<file path="src/rtl/pc_sequencer_if.sv">
// Fetch/decode/redirect signal bundle for pc_sequencer.
// master = sequencer side, slave = memory/decode/branch environment side.
interface pc_sequencer_if;
  logic        imem_req;
  logic [63:0] imem_addr;
  logic        imem_ready;
  logic [31:0] imem_rdata;
  logic [31:0] instr;
  logic [63:0] instr_pc;
  logic        instr_valid;
  logic        stall;
  logic        br_taken;
  logic [63:0] br_target;
  logic        halt;
  logic        fault;

  modport master (
    output imem_req, imem_addr, instr, instr_pc, instr_valid, fault,
    input  imem_ready, imem_rdata, stall, br_taken, br_target, halt
  );

  modport slave (
    input  imem_req, imem_addr, instr, instr_pc, instr_valid, fault,
    output imem_ready, imem_rdata, stall, br_taken, br_target, halt
  );
endinterface

</file>
<file path="src/rtl/pc_sequencer.sv">
// Single-outstanding instruction fetch sequencer: BOOT -> FETCH <-> HOLD, with redirect and halt.
// Optional macro PC_ALIGN_CHECK_EN: misaligned branch targets raise a sticky fault and halt.
module pc_sequencer #(
  parameter logic [63:0] RESET_PC = 64'h0
) (
  input logic            clk,
  input logic            reset,
  pc_sequencer_if.master bus
);
  typedef enum logic [1:0] {BOOT, FETCH, HOLD, HALTED} state_t;

  state_t      state_reg;
  logic [63:0] pc_reg;
  logic [63:0] instr_pc_reg;
  logic [31:0] instr_reg;
  logic        instr_valid_reg;
  logic        imem_req_reg;
  logic        misaligned;

  assign bus.imem_req    = imem_req_reg;
  assign bus.imem_addr   = pc_reg;
  assign bus.instr       = instr_reg;
  assign bus.instr_pc    = instr_pc_reg;
  assign bus.instr_valid = instr_valid_reg;

`ifdef PC_ALIGN_CHECK_EN
  logic fault_reg;
  assign misaligned = |bus.br_target[1:0];
  assign bus.fault  = fault_reg;

  always_ff @(posedge clk) begin
    if (reset)
      fault_reg <= 1'b0;
    else if (state_reg != HALTED && bus.br_taken && misaligned)
      fault_reg <= 1'b1;
  end
`else
  assign misaligned = 1'b0;
  assign bus.fault  = 1'b0;
`endif

  always_ff @(posedge clk) begin
    if (reset) begin
      state_reg       <= BOOT;
      pc_reg          <= RESET_PC;
      imem_req_reg    <= 1'b0;
      instr_reg       <= 32'h0;
      instr_pc_reg    <= 64'h0;
      instr_valid_reg <= 1'b0;
    end else if (state_reg != HALTED) begin
      // Redirect beats halt; any fetch completing this cycle is dropped.
      if (bus.br_taken) begin
        instr_valid_reg <= 1'b0;
        if (misaligned) begin
          state_reg    <= HALTED;
          imem_req_reg <= 1'b0;
        end else begin
          pc_reg       <= {bus.br_target[63:2], 2'b00};
          state_reg    <= FETCH;
          imem_req_reg <= 1'b1;
        end
      end else if (bus.halt) begin
        state_reg       <= HALTED;
        imem_req_reg    <= 1'b0;
        instr_valid_reg <= 1'b0;
      end else begin
        case (state_reg)
          BOOT: begin
            state_reg    <= FETCH;
            imem_req_reg <= 1'b1;
          end
          FETCH: begin
            if (bus.imem_ready) begin
              instr_reg       <= bus.imem_rdata;
              instr_pc_reg    <= pc_reg;
              instr_valid_reg <= 1'b1;
              pc_reg          <= pc_reg + 64'd4;
              state_reg       <= HOLD;
              imem_req_reg    <= 1'b0;
            end
          end
          HOLD: begin
            // Next fetch only starts once decode has taken the held word.
            if (!bus.stall) begin
              instr_valid_reg <= 1'b0;
              state_reg       <= FETCH;
              imem_req_reg    <= 1'b1;
            end
          end
          default: begin
            state_reg <= state_reg;
          end
        endcase
      end
    end
  end
endmodule

</file>
<file path="src/flat_wrapper.sv">
// flat-port wrapper written by rule: the top's interface ports become plain ports
module pc_sequencer_flat 
#(
  parameter logic [63:0] RESET_PC = 64'h0
)
  (clk, reset, bus_imem_req, bus_imem_addr, bus_instr, bus_instr_pc, bus_instr_valid, bus_fault, bus_imem_ready, bus_imem_rdata, bus_stall, bus_br_taken, bus_br_target, bus_halt);
  pc_sequencer_if bus_i ();
  input logic clk;
  input logic reset;
  output wire logic [$bits(bus_i.imem_req)-1:0] bus_imem_req;
  output wire logic [$bits(bus_i.imem_addr)-1:0] bus_imem_addr;
  output wire logic [$bits(bus_i.instr)-1:0] bus_instr;
  output wire logic [$bits(bus_i.instr_pc)-1:0] bus_instr_pc;
  output wire logic [$bits(bus_i.instr_valid)-1:0] bus_instr_valid;
  output wire logic [$bits(bus_i.fault)-1:0] bus_fault;
  input wire logic [$bits(bus_i.imem_ready)-1:0] bus_imem_ready;
  input wire logic [$bits(bus_i.imem_rdata)-1:0] bus_imem_rdata;
  input wire logic [$bits(bus_i.stall)-1:0] bus_stall;
  input wire logic [$bits(bus_i.br_taken)-1:0] bus_br_taken;
  input wire logic [$bits(bus_i.br_target)-1:0] bus_br_target;
  input wire logic [$bits(bus_i.halt)-1:0] bus_halt;
  assign bus_imem_req = bus_i.imem_req;
  assign bus_imem_addr = bus_i.imem_addr;
  assign bus_instr = bus_i.instr;
  assign bus_instr_pc = bus_i.instr_pc;
  assign bus_instr_valid = bus_i.instr_valid;
  assign bus_fault = bus_i.fault;
  assign bus_i.imem_ready = bus_imem_ready;
  assign bus_i.imem_rdata = bus_imem_rdata;
  assign bus_i.stall = bus_stall;
  assign bus_i.br_taken = bus_br_taken;
  assign bus_i.br_target = bus_br_target;
  assign bus_i.halt = bus_halt;
  pc_sequencer #(.RESET_PC(RESET_PC)) u_core (.clk(clk), .reset(reset), .bus(bus_i));
endmodule
</file>
<file path="config.mk">
export PLATFORM = asap7
export DESIGN_NAME = pc_sequencer_flat
export DESIGN_NICKNAME = d
export VERILOG_FILES = /design/src/rtl/pc_sequencer_if.sv /design/src/rtl/pc_sequencer.sv /design/src/flat_wrapper.sv
export SDC_FILE = /design/constraint.sdc
export NUM_CORES = 1
export LEC_CHECK = 0
export BUFFER_PORTS_ARGS = -buffer_cell BUFx2_ASAP7_75t_R
export CORE_MARGIN = 2
export CORE_UTILIZATION = 35
export CORNER = WC
export DETAILED_ROUTE_END_ITERATION = 10
export HOLD_SLACK_MARGIN = 8.0
export PLACE_DENSITY_LB_ADDON = 0.25
export SLEW_MARGIN = 10
export SYNTH_ARGS = -nofsm -noshare
export SYNTH_HDL_FRONTEND = slang
export SYNTH_SLANG_ARGS = --single-unit
export TNS_END_PERCENT = 100
</file>
<file path="constraint.sdc">
# times in ps, capacitances in fF
create_clock -name clk -period 670 [get_ports clk]
set_clock_uncertainty 5 [all_clocks]
set_input_delay 100.5 -clock clk [delete_from_list [all_inputs] [get_ports clk]]
set_output_delay 100.5 -clock clk [all_outputs]
set_load 1 [all_outputs]
</file>
After elaboration in Yosys (flattened, before gate mapping) --
Index checks and enable logic that the tools add are counted.
Operators by class: $add $sub $neg 1, equality and inequality tests 6, mux-type cells 19, bitwise gates (word level) 2, reductions and logical operators 9
Operator list (number):
- $mux W64 | 4
- $add A64 B3 Y64 const B | 1
- $reduce_and A4 Y1 | 3
- $mux W1 | 8
- $mux W2 | 4
- $ne A4 B4 Y1 const B | 2
- $pmux W2 S3 | 1
- $reduce_and A5 Y1 | 1
- $reduce_bool A5 Y1 | 1
- $ne A2 B2 Y1 const B | 2
- $reduce_bool A2 Y1 | 2
- $reduce_bool A4 Y1 | 1
- $pmux W1 S3 | 1
- $eq A2 B1 Y1 const B | 1
- $eq A2 B2 Y1 const B | 1
- $logic_not A2 Y1 | 1
- $not A1 Y1 | 2
- $pmux W1 S2 | 1
Word-level totals: register bits 164, input bits 102, output and inout bits 163, logic and storage cells 43

Logic depth before layout (Yosys ltp) --
Gate-level depths: netlist of run 1.
word-level depth 5, gate-level depth with buffers 9, gate-level depth less buffers 6

Least setup slack after synthesis of run 1 --
OpenSTA, ideal clock, no wires.
path kind register -> register, start point register u_core.pc_reg[19], in the netlist u_core.bus.imem_addr[19], end point register u_core.pc_reg[56], in the netlist u_core.bus.imem_addr[56], setup time 27.3 ps, arrival time 524.9 ps, data required time 637.7 ps, path slack 112.8 ps, cell stages (with the launch flop) 9, path buffers 2, clock period less this slack 557.2 ps, cells stage by stage DFFHQNx1 OR4x1 OR4x1 OR4x1 BUFx3 OR4x1 NAND3x1 OA211x2 BUFx3
On the way: longest elaborated chain between the ends 5
Ends and longest elaborated chain:
- from (decl) | RTL line pc_sequencer.sv:13 | logic [63:0] pc_reg;
- from (signal assigned) | RTL line pc_sequencer.sv:58 | pc_reg <= {bus.br_target[63:2], 2'b00};
- from (signal assigned) | RTL line pc_sequencer.sv:77 | pc_reg <= pc_reg + 64'd4;
- $add A64 B3 Y64 | RTL line pc_sequencer.sv:77
- $mux W64 | RTL line pc_sequencer.sv:73 | if (bus.imem_ready) begin
- $mux W64 | RTL line pc_sequencer.sv:67 | case (state_reg)
- $mux W64 | RTL line pc_sequencer.sv:62 | end else if (bus.halt) begin
- $mux W64 | RTL line pc_sequencer.sv:52 | if (bus.br_taken) begin
No other way between the ends. The select of a mux whose other input is x is not followed. A chain may end at the register's enable or synchronous reset.

Worst setup path in the final report of run 1 --
start point register u_core.pc_reg[3], in the netlist u_core.bus.imem_addr[3], end point register u_core.pc_reg[56], in the netlist u_core.bus.imem_addr[56]
The elaborated chain is that of the path after synthesis.

==> results.cfg, run 1 <==
[synth]
netlist_area_um2 = 134.3
post-synth-top-area-cell = DFFHQNx1
synth.area.top_cells = DFFHQNx1 35%, BUFx2 11%, OA211x2 8.8%
post-synth-top-count-cell = BUFx2
synth_top_area_frac = 0.3474
avgSynthCellArea_um2 = 0.1131
netlist_instances = 1188
synthArstFlopShare = 0
ys_types = 30
ys.flop_type = DFFHQNx1
ys_ff_latch = 160
synthTopCellsByCount = 199 x BUFx2, 183 x INVx1, 160 x DFFHQNx1
seq_area_frac_synth = 0.3474
yosysWarnings = 1

[finish]
seqCellArea_um2 = 46.66
utilization = 0.4140
num-nets-final = 1440
antennaDiodeCount = 0
multi_input_area_um2 = 64.78
drive_above_1_share = 0.3716
fillers = 1992
final_area_um2 = 154.7
area_growth_pct = 15.20

[clock_tree]
path_clk_slew_ps = 24
clock_path_buffers = 2
cts_sinks = 160
clk_latency_ps = 130
cts_tree = done
cts_root_buf = BUFx4
postCtsResizedCells = 0
cts-htree-levels = 4
cts_buffers = 17

[global_routing]
grt_pass1_wl_um = 6111
busiest_layer = M2
grtUsagem2 = 0.1958
grtUsagem3 = 0.1642
grt_start_max_net_pins = 63
grtUsageTotal = 0.08800
use_m4 = 0.03963
overflow = 0
grt_pass1_vias = 9953

[sta]
min_period_ps = 595.0
tns_ps = 0
setup_viol = 0
rsz0062_at_grt = no
slew_violations = 0
final-hold-violation-count = 0
slew_headroom = 0.2451
finalCritPeriodShare = 0.8880
max_freq_mhz = 1681
worst_pin_slew_ps = 241.6

[floorplan]
dieWidth_um = 23.59
core_area_um2 = 373.7
dieArea_um2 = 556.4
dieHeight_um = 23.59
initial_core_util = 0.3594
core.rowCount = 71
ios = 265

[route]
route.final.wire_length_um = 4198
vias = 11244
final_antenna_net_count = 0
wl_per_cell_um = 2.812
via_per_inst = 7.531
first_pass_iters = 4
first_iter_violations = 358
drc_errors = 0

[status]
status = finished clean

[setup_path]
critPathLaunchType = register
crit_path_max_incr_delay_ps = 112
path_delay_family = simple AND/OR/NAND/NOR gates
cp_num_buf_inv = 0
cp_slowest_cell = OR4x1
crit_fanout = 9
ff2ff_setup_slack_ps = 75
required_ps = 771
crit_path_cell_trace = OR4x1, OR4x1, OR4x1, OR4x1, NAND3x1, OA211x2
cp.arrival_ps = 696
crit_path_end_kind = register
crit_type = reg2reg
crit_top_cell = OR4x1

[power]
p_per_area_mw_per_mm2 = 3673
p_leak_uw = 1.970
ir_drop_v = 0.001365

[placement]
gp_congestion = 0.5913
hpwlAfterDp_um = 3137
dpl_cell_area_um2 = 146.1
place.port_buffers = 257

[hold_path]
min_path_type = in2reg

[run]
cap_violations = 0
==> where the power goes <==
part           leakage [uW]  switching (uW)  total (uW)  internal [uW]
clock network         0.124            92.9         232            139
logic                  1.43            45.0        88.2           41.8
registers             0.420            10.7         248            237
==> layer usage <==
metal  wire, um  vias up
M1            -     4283
M2         1650     6088
M3         1881      697
M4          442      176
M5          223        0
M6            0        0
M7            0        -
==> layout make-up <==
cell class,instances,share of cell area
Timing Repair Buffer,329,0.1586
Multi-Input combinational cell,642,0.4187
Inverter,183,0.05221
Tie cell,5,0.001413
Sequential cell,160,0.3015
Clock inverter,6,0.005183
Clock buffer,26,0.03562
Tap cell,142,0.02676
==> what timing repair did <==
item | in CTS | in global routing
setup buffers | 0 | 0
hold endpoints to repair | 0 | 32
hold buffers | 0 | 32
==> metrics by stage <==
| step | total power [uW] | std cells | hold WS [ps] | setup slack (ps) |
|---|---|---|---|---|
| 2_1_floorplan | 318.5 | 1192 | 77.90 | 112.8 |
| 3_3_place_gp | 341.5 | 1429 | 81.56 | 84.18 |
| 3_5_place_dp | 341.9 | 1429 | 81.61 | 81.12 |
| 4_1_cts | 569.1 | 1461 | 8.337 | 80.30 |
| 5_1_grt | 584.1 | 1493 | 7.795 | 61.62 |
| 6_report | 568.4 | 1493 | 18.42 | 75.03 |
==> layout by cell type (no fill, tap or decap), types with 12 or more instances in the layout <==
cell      Yosys  final
OAI21x1      14     14
INVx1       183    181
AND3x1       23     23
OA21x2       19     19
AO32x1       21     21
BUFx10        0     18
BUFx2       199    313
OA211x2     101    101
DFFHQNx1    160    160
AO21x1      120    120
NOR2x1       15     15
OR2x2        12     12
NAND2x1     105    105
OR3x1        49     49
OR4x1        71     71
OR5x1        18     18
AOI21x1      32     32
==> logic make-up (layout without fill, tap and decap cells) <==
| family | count (synthesis) | in the layout | synth area share |
|---|---|---|---|
| other | 1 | 5 | 0.0003257 |
| flip-flops | 160 | 160 | 0.3474 |
| buffers and inverters | 385 | 544 | 0.1700 |
| AO/OA/AOI/OAI | 331 | 331 | 0.2643 |
| AND/OR/NAND/NOR | 311 | 311 | 0.2180 |
==> worst paths after layout <==
check | to | cells past startpoint | from
worst max-delay path | u_core.bus.imem_addr[56] | 6 | u_core.bus.imem_addr[3]
worst min register to register | u_core.bus.instr_pc[2] | 1 | u_core.bus.instr_pc[2]
worst min-delay path | u_core.bus.instr[18] | 2 | bus_imem_rdata[18]
worst max register to register | u_core.bus.imem_addr[56] | 6 | u_core.bus.imem_addr[3]
Power figures use the tool's default switching activity.
==> run 2, diff against run 1 <==
clock period = 580 ps   (was 670 ps; I/O delays follow)
==> run 2 against run 1 <==
Compared with the run above: core utilization rose by 0.90 points; non-clock buffer count rose by 53; total power rose by 15%; critical path depth did not move; global-route usage barely moved.
==> results.cfg, run 2 (synthesis gave the netlist of run 1 again) <==
[sta]
worst_slack_ps = 22.79
final-hold-violation-count = 0
min_period_ps = 557.2
worst_pin_slew_ps = 219.6
rsz0062_at_grt = no
slew_violations = 0
tns_ps = 0
setup_viol = 0
max_freq_mhz = 1795
slew_headroom = 0.3138
finalCritPeriodShare = 0.9607

[clock_tree]
postCtsResizedCells = 0
cts_tree = done
cts-htree-levels = 4
clk_latency_ps = 129
path_clk_slew_ps = 26
cts_sinks = 160
cts_root_buf = BUFx4
postCtsSetupRepairBufs = 0
clock_path_buffers = 2
cts_buffers = 17

[route]
route.final.wire_length_um = 4179
drc_errors = 0
final_antenna_net_count = 0
wl_per_cell_um = 2.705
first_pass_iters = 4
via_per_inst = 7.379
first_iter_violations = 317
vias = 11401

[placement]
dp_slack_ps = 33.17
gp_congestion = 0.5965
dpl_cell_area_um2 = 148.3
place.port_buffers = 257
hpwlAfterDp_um = 3180

[power]
ir_drop_v = 0.001940
p_per_area_mw_per_mm2 = 4119
p_leak_uw = 2.022

[setup_path]
crit_type = reg2reg
crit_path_end_kind = register
crit_fanout = 7
required_ps = 679
cp.arrival_ps = 657
critPathLaunchType = register

[global_routing]
grt_pass1_wl_um = 6182
overflow = 0
grtUsageTotal = 0.08818
grt_start_max_net_pins = 49
grt_pass1_vias = 10313

[finish]
antennaDiodeCount = 0
final_area_um2 = 158.1
final_common_cell = BUFx2
drive_above_1_share = 0.3949
area_growth_pct = 17.69
num-nets-final = 1493
utilization = 0.4230
most-common-layout-cells = 368 x BUFx2, 181 x INVx1, 160 x DFFHQNx1

[floorplan]
core.rowCount = 71
dieHeight_um = 23.59
dieArea_um2 = 556.4
dieWidth_um = 23.59
initial_core_util = 0.3594
ios = 265
core_area_um2 = 373.7

[hold_path]
min_path_type = in2reg

[run]
cap_violations = 0

[status]
status = finished clean
-- run 2: critical path: stages (launching register included) --
cell and delay [ps]:
DFFHQNx1 115, OR4x1 72, OR4x1 90, OR4x1 98
OR4x1 76, NAND3x1 29, OA211x2 45
-- run 2: metrics by stage --
step	cells	total power [uW]	hold WS, ps
after floorplan	1192	367.7	77.90
after global placement	1460	396.6	81.07
after detailed placement	1460	397.0	81.17
after CTS	1544	655.5	8.040
after global routing	1545	669.9	8.487
final	1545	651.2	15.56
-- run 2: timing repair --
item | CTS | global route
setup endpoints to repair | 0 | 0
endpoints found under the hold margin | 53 | 1
hold buffers | 53 | 1
-- run 2: report_power, final --
| part | total, uW | switching (uW) | internal (uW) |
|---|---|---|---|
| Sequential | 285 | 10.4 | 274 |
| Clock | 259 | 102 | 157 |
| Combinational | 108 | 55.0 | 51.4 |
| Total | 651 | 167 | 482 |
-- run 2: layer usage --
layer	part of all wire	vias up	routed length [um]	track usage
M1	-	4388	-	-
M2	0.39	6134	1633	0.1969
M3	0.45	711	1893	0.1667
M4	0.11	168	442	0.03784
M5	0.050	0	210	0.03058
M6	0	0	0	0
M7	0	-	0	0
-- run 2: final timing paths --
path                                  from                        to  slack, ps  cells after the start
hold / removal            bus_br_target[9]   u_core.bus.imem_addr[9]         16                      4
setup / recovery  u_core.bus.imem_addr[12]  u_core.bus.imem_addr[56]         23                      6
setup reg to reg  u_core.bus.imem_addr[12]  u_core.bus.imem_addr[56]         23                      6
hold reg to reg     u_core.bus.instr_pc[2]    u_core.bus.instr_pc[2]         83                      1
-- run 2: cell type report --
class	count	area, um2
tie cells	5	0.2187
clock inverters	4	0.3499
well taps	142	4.141
fillers	2078	215.6
repair buffers	382	28.37
flip-flops and latches	160	46.66
clock buffers	27	5.482
multi-input cells	642	64.78
inverters	183	8.077
==> run 3, diff against run 2 <==
--- a/config.mk
+++ b/config.mk
@@ -8,2 +8,3 @@
 export BUFFER_PORTS_ARGS = -buffer_cell BUFx2_ASAP7_75t_R
+export CORE_ASPECT_RATIO = 0.5
 export CORE_MARGIN = 2
==> constraint.sdc (replaced) <==
# times in ps, capacitances in fF
create_clock -name clk -period 580 [get_ports clk]
set_clock_uncertainty 5 [all_clocks]
set_input_delay 145 -clock clk [delete_from_list [all_inputs] [get_ports clk]]
set_output_delay 145 -clock clk [all_outputs]
set_load 1 [all_outputs]
==> run 3 against run 2 <==
Compared with the run above: clock power rose by 20%; critical path depth unchanged; die area rose by 1.7%; sequential power is essentially flat; count of clock-buffer cells in the layout fell by 10; fmax down 0.23%; total power increased by 7.8%; non-clock buffer count down 51; via count is 1.3% higher; first-iteration DRC count up 15%; final cell count decreased by 4.3%.
==> results.cfg, run 3 (synthesis gave the netlist of run 1 again) <==
[setup_path]
cp.arrival_ps = 646
critPathLaunchType = register
ff2ff_setup_slack_ps = 21
required_ps = 667
crit_path_end_kind = register
rr_endpoint = u_core.bus.imem_addr[56]
worst_r2r_path_depth = 6
crit_type = reg2reg
rr_startpoint = u_core.bus.imem_addr[10]
crit_fanout = 7

[power]
ir_drop_v = 0.002155
p_leak_uw = 2.015
p_per_area_mw_per_mm2 = 4460
p_total_uw = 701.8

[clock_tree]
cts-htree-levels = 4
cts_buffers = 17
clock_path_buffers = 2
cts_tree = done
postCtsSetupRepairBufs = 0
cts_root_buf = BUFx8
clk_latency_ps = 118
postCtsResizedCells = 0
postCtsHoldBufs = 0
cts_sinks = 160
path_clk_slew_ps = 24

[global_routing]
grt_pass1_vias = 10599
busiest_layer = M3
grt_start_max_net_pins = 61
grt_pass1_wl_um = 6073
grtUsagem3 = 0.1739
overflow = 0
use_m4 = 0.02751
grtUsagem2 = 0.1729
grtUsageTotal = 0.08519

[finish]
area_growth_pct = 17.16
fillers = 1960
multi_input_area_um2 = 64.78
drive_above_1_share = 0.3725
num-nets-final = 1442
final_common_cell = BUFx2
seqCellArea_um2 = 46.66
most-common-layout-cells = 314 x BUFx2, 181 x INVx1, 160 x DFFHQNx1
antennaDiodeCount = 0

[sta]
worst_pin_slew_ps = 227.2
worst_slack_ps = 21.50
rsz0062_at_grt = no
final-hold-violation-count = 0
finalCritPeriodShare = 0.9629
slew_headroom = 0.2901
setup_viol = 0
slew_violations = 0
max_freq_mhz = 1791
tns_ps = 0
min_period_ps = 558.5

[placement]
place.port_buffers = 257
dp_slack_ps = 33.94
hpwlAfterDp_um = 3127
gp_congestion = 0.5866

[route]
final_antenna_net_count = 0
first_iter_violations = 364
wl_per_cell_um = 2.796
drc_errors = 0
vias = 11544
route.final.wire_length_um = 4135
first_pass_iters = 4
via_per_inst = 7.805

[status]
status = finished clean

[hold_path]
hold_start = bus_imem_rdata[0]
min_path_type = in2reg
hold_end = u_core.bus.instr[0]
hold_depth = 2

[floorplan]
dieWidth_um = 31.70
dieHeight_um = 17.85
core_area_um2 = 373.2
ios = 265
initial_core_util = 0.3598
dieArea_um2 = 566.0
core.rowCount = 50

[run]
cap_violations = 0
==> run 3: cell count changes in the layout (fill, tap and decap cells not counted), moves of 2 or more <==
cell,before,now
BUFx2,368,314
INVx3,3,1
BUFx5,1,5
CKINVDCx6p67,0,2
BUFx10,21,0
BUFx3,11,6
CKINVDCx5p33,0,2
BUFx24,2,0
INVx6,0,3
CKINVDCx8,0,6
BUFx16f,0,16
==> run 3: layout make-up <==
class                   count  share of cell area
multi-input cells         642              0.4117
flip-flops and latches    160              0.2965
repair buffers            331              0.1578
inverters                 183             0.05133
clock buffers              17             0.03373
clock inverters            15             0.02427
well taps                 126             0.02335
tie cells                   5            0.001390
==> run 3: worst max-delay path by stage <==
stage / start / end / cells past startpoint
after floorplan: u_core.bus.imem_addr[19] / u_core.bus.imem_addr[56] / 8
after global placement: u_core.bus.imem_addr[10] / u_core.bus.imem_addr[56] / 6
after detailed placement: u_core.bus.imem_addr[10] / u_core.bus.imem_addr[56] / 6
after CTS: u_core.bus.imem_addr[10] / u_core.bus.imem_addr[56] / 6
after global routing: u_core.bus.imem_addr[10] / u_core.bus.imem_addr[56] / 6
final: u_core.bus.imem_addr[10] / u_core.bus.imem_addr[56] / 6
==> run 3: where the power goes <==
part	internal, uW	switching, uW
combinational	48.4	54.2
sequential	274	10.5
clock	172	140
total	495	205
==> run 3: layer usage <==
metal,wire [um],up-vias,share of wire
M1,-,4287,-
M2,1390,6084,0.34
M3,2020,879,0.49
M4,388,288,0.094
M5,335,6,0.081
M6,0,0,0
M7,0,-,0
==> run 3: worst max-delay path, cell delays in order (launching register included) <==
cell and delay [ps]:
DFFHQNx1 113, OR4x1 73, OR4x1 89, OR4x1 101, OR4x1 76, NAND3x1 30
OA211x2 42
==> run 3: stage by stage <==
step                      cells  area (um2)  utilization  hold WS, ps
after floorplan            1192       134.5            -        77.90
after global placement     1447       148.2       0.3971        81.30
after detailed placement   1447       148.2       0.3971        81.76
after CTS                  1479       157.4       0.4216        69.29
after global routing       1479       157.4       0.4216        65.95
final                      1479       157.4       0.4216        71.58
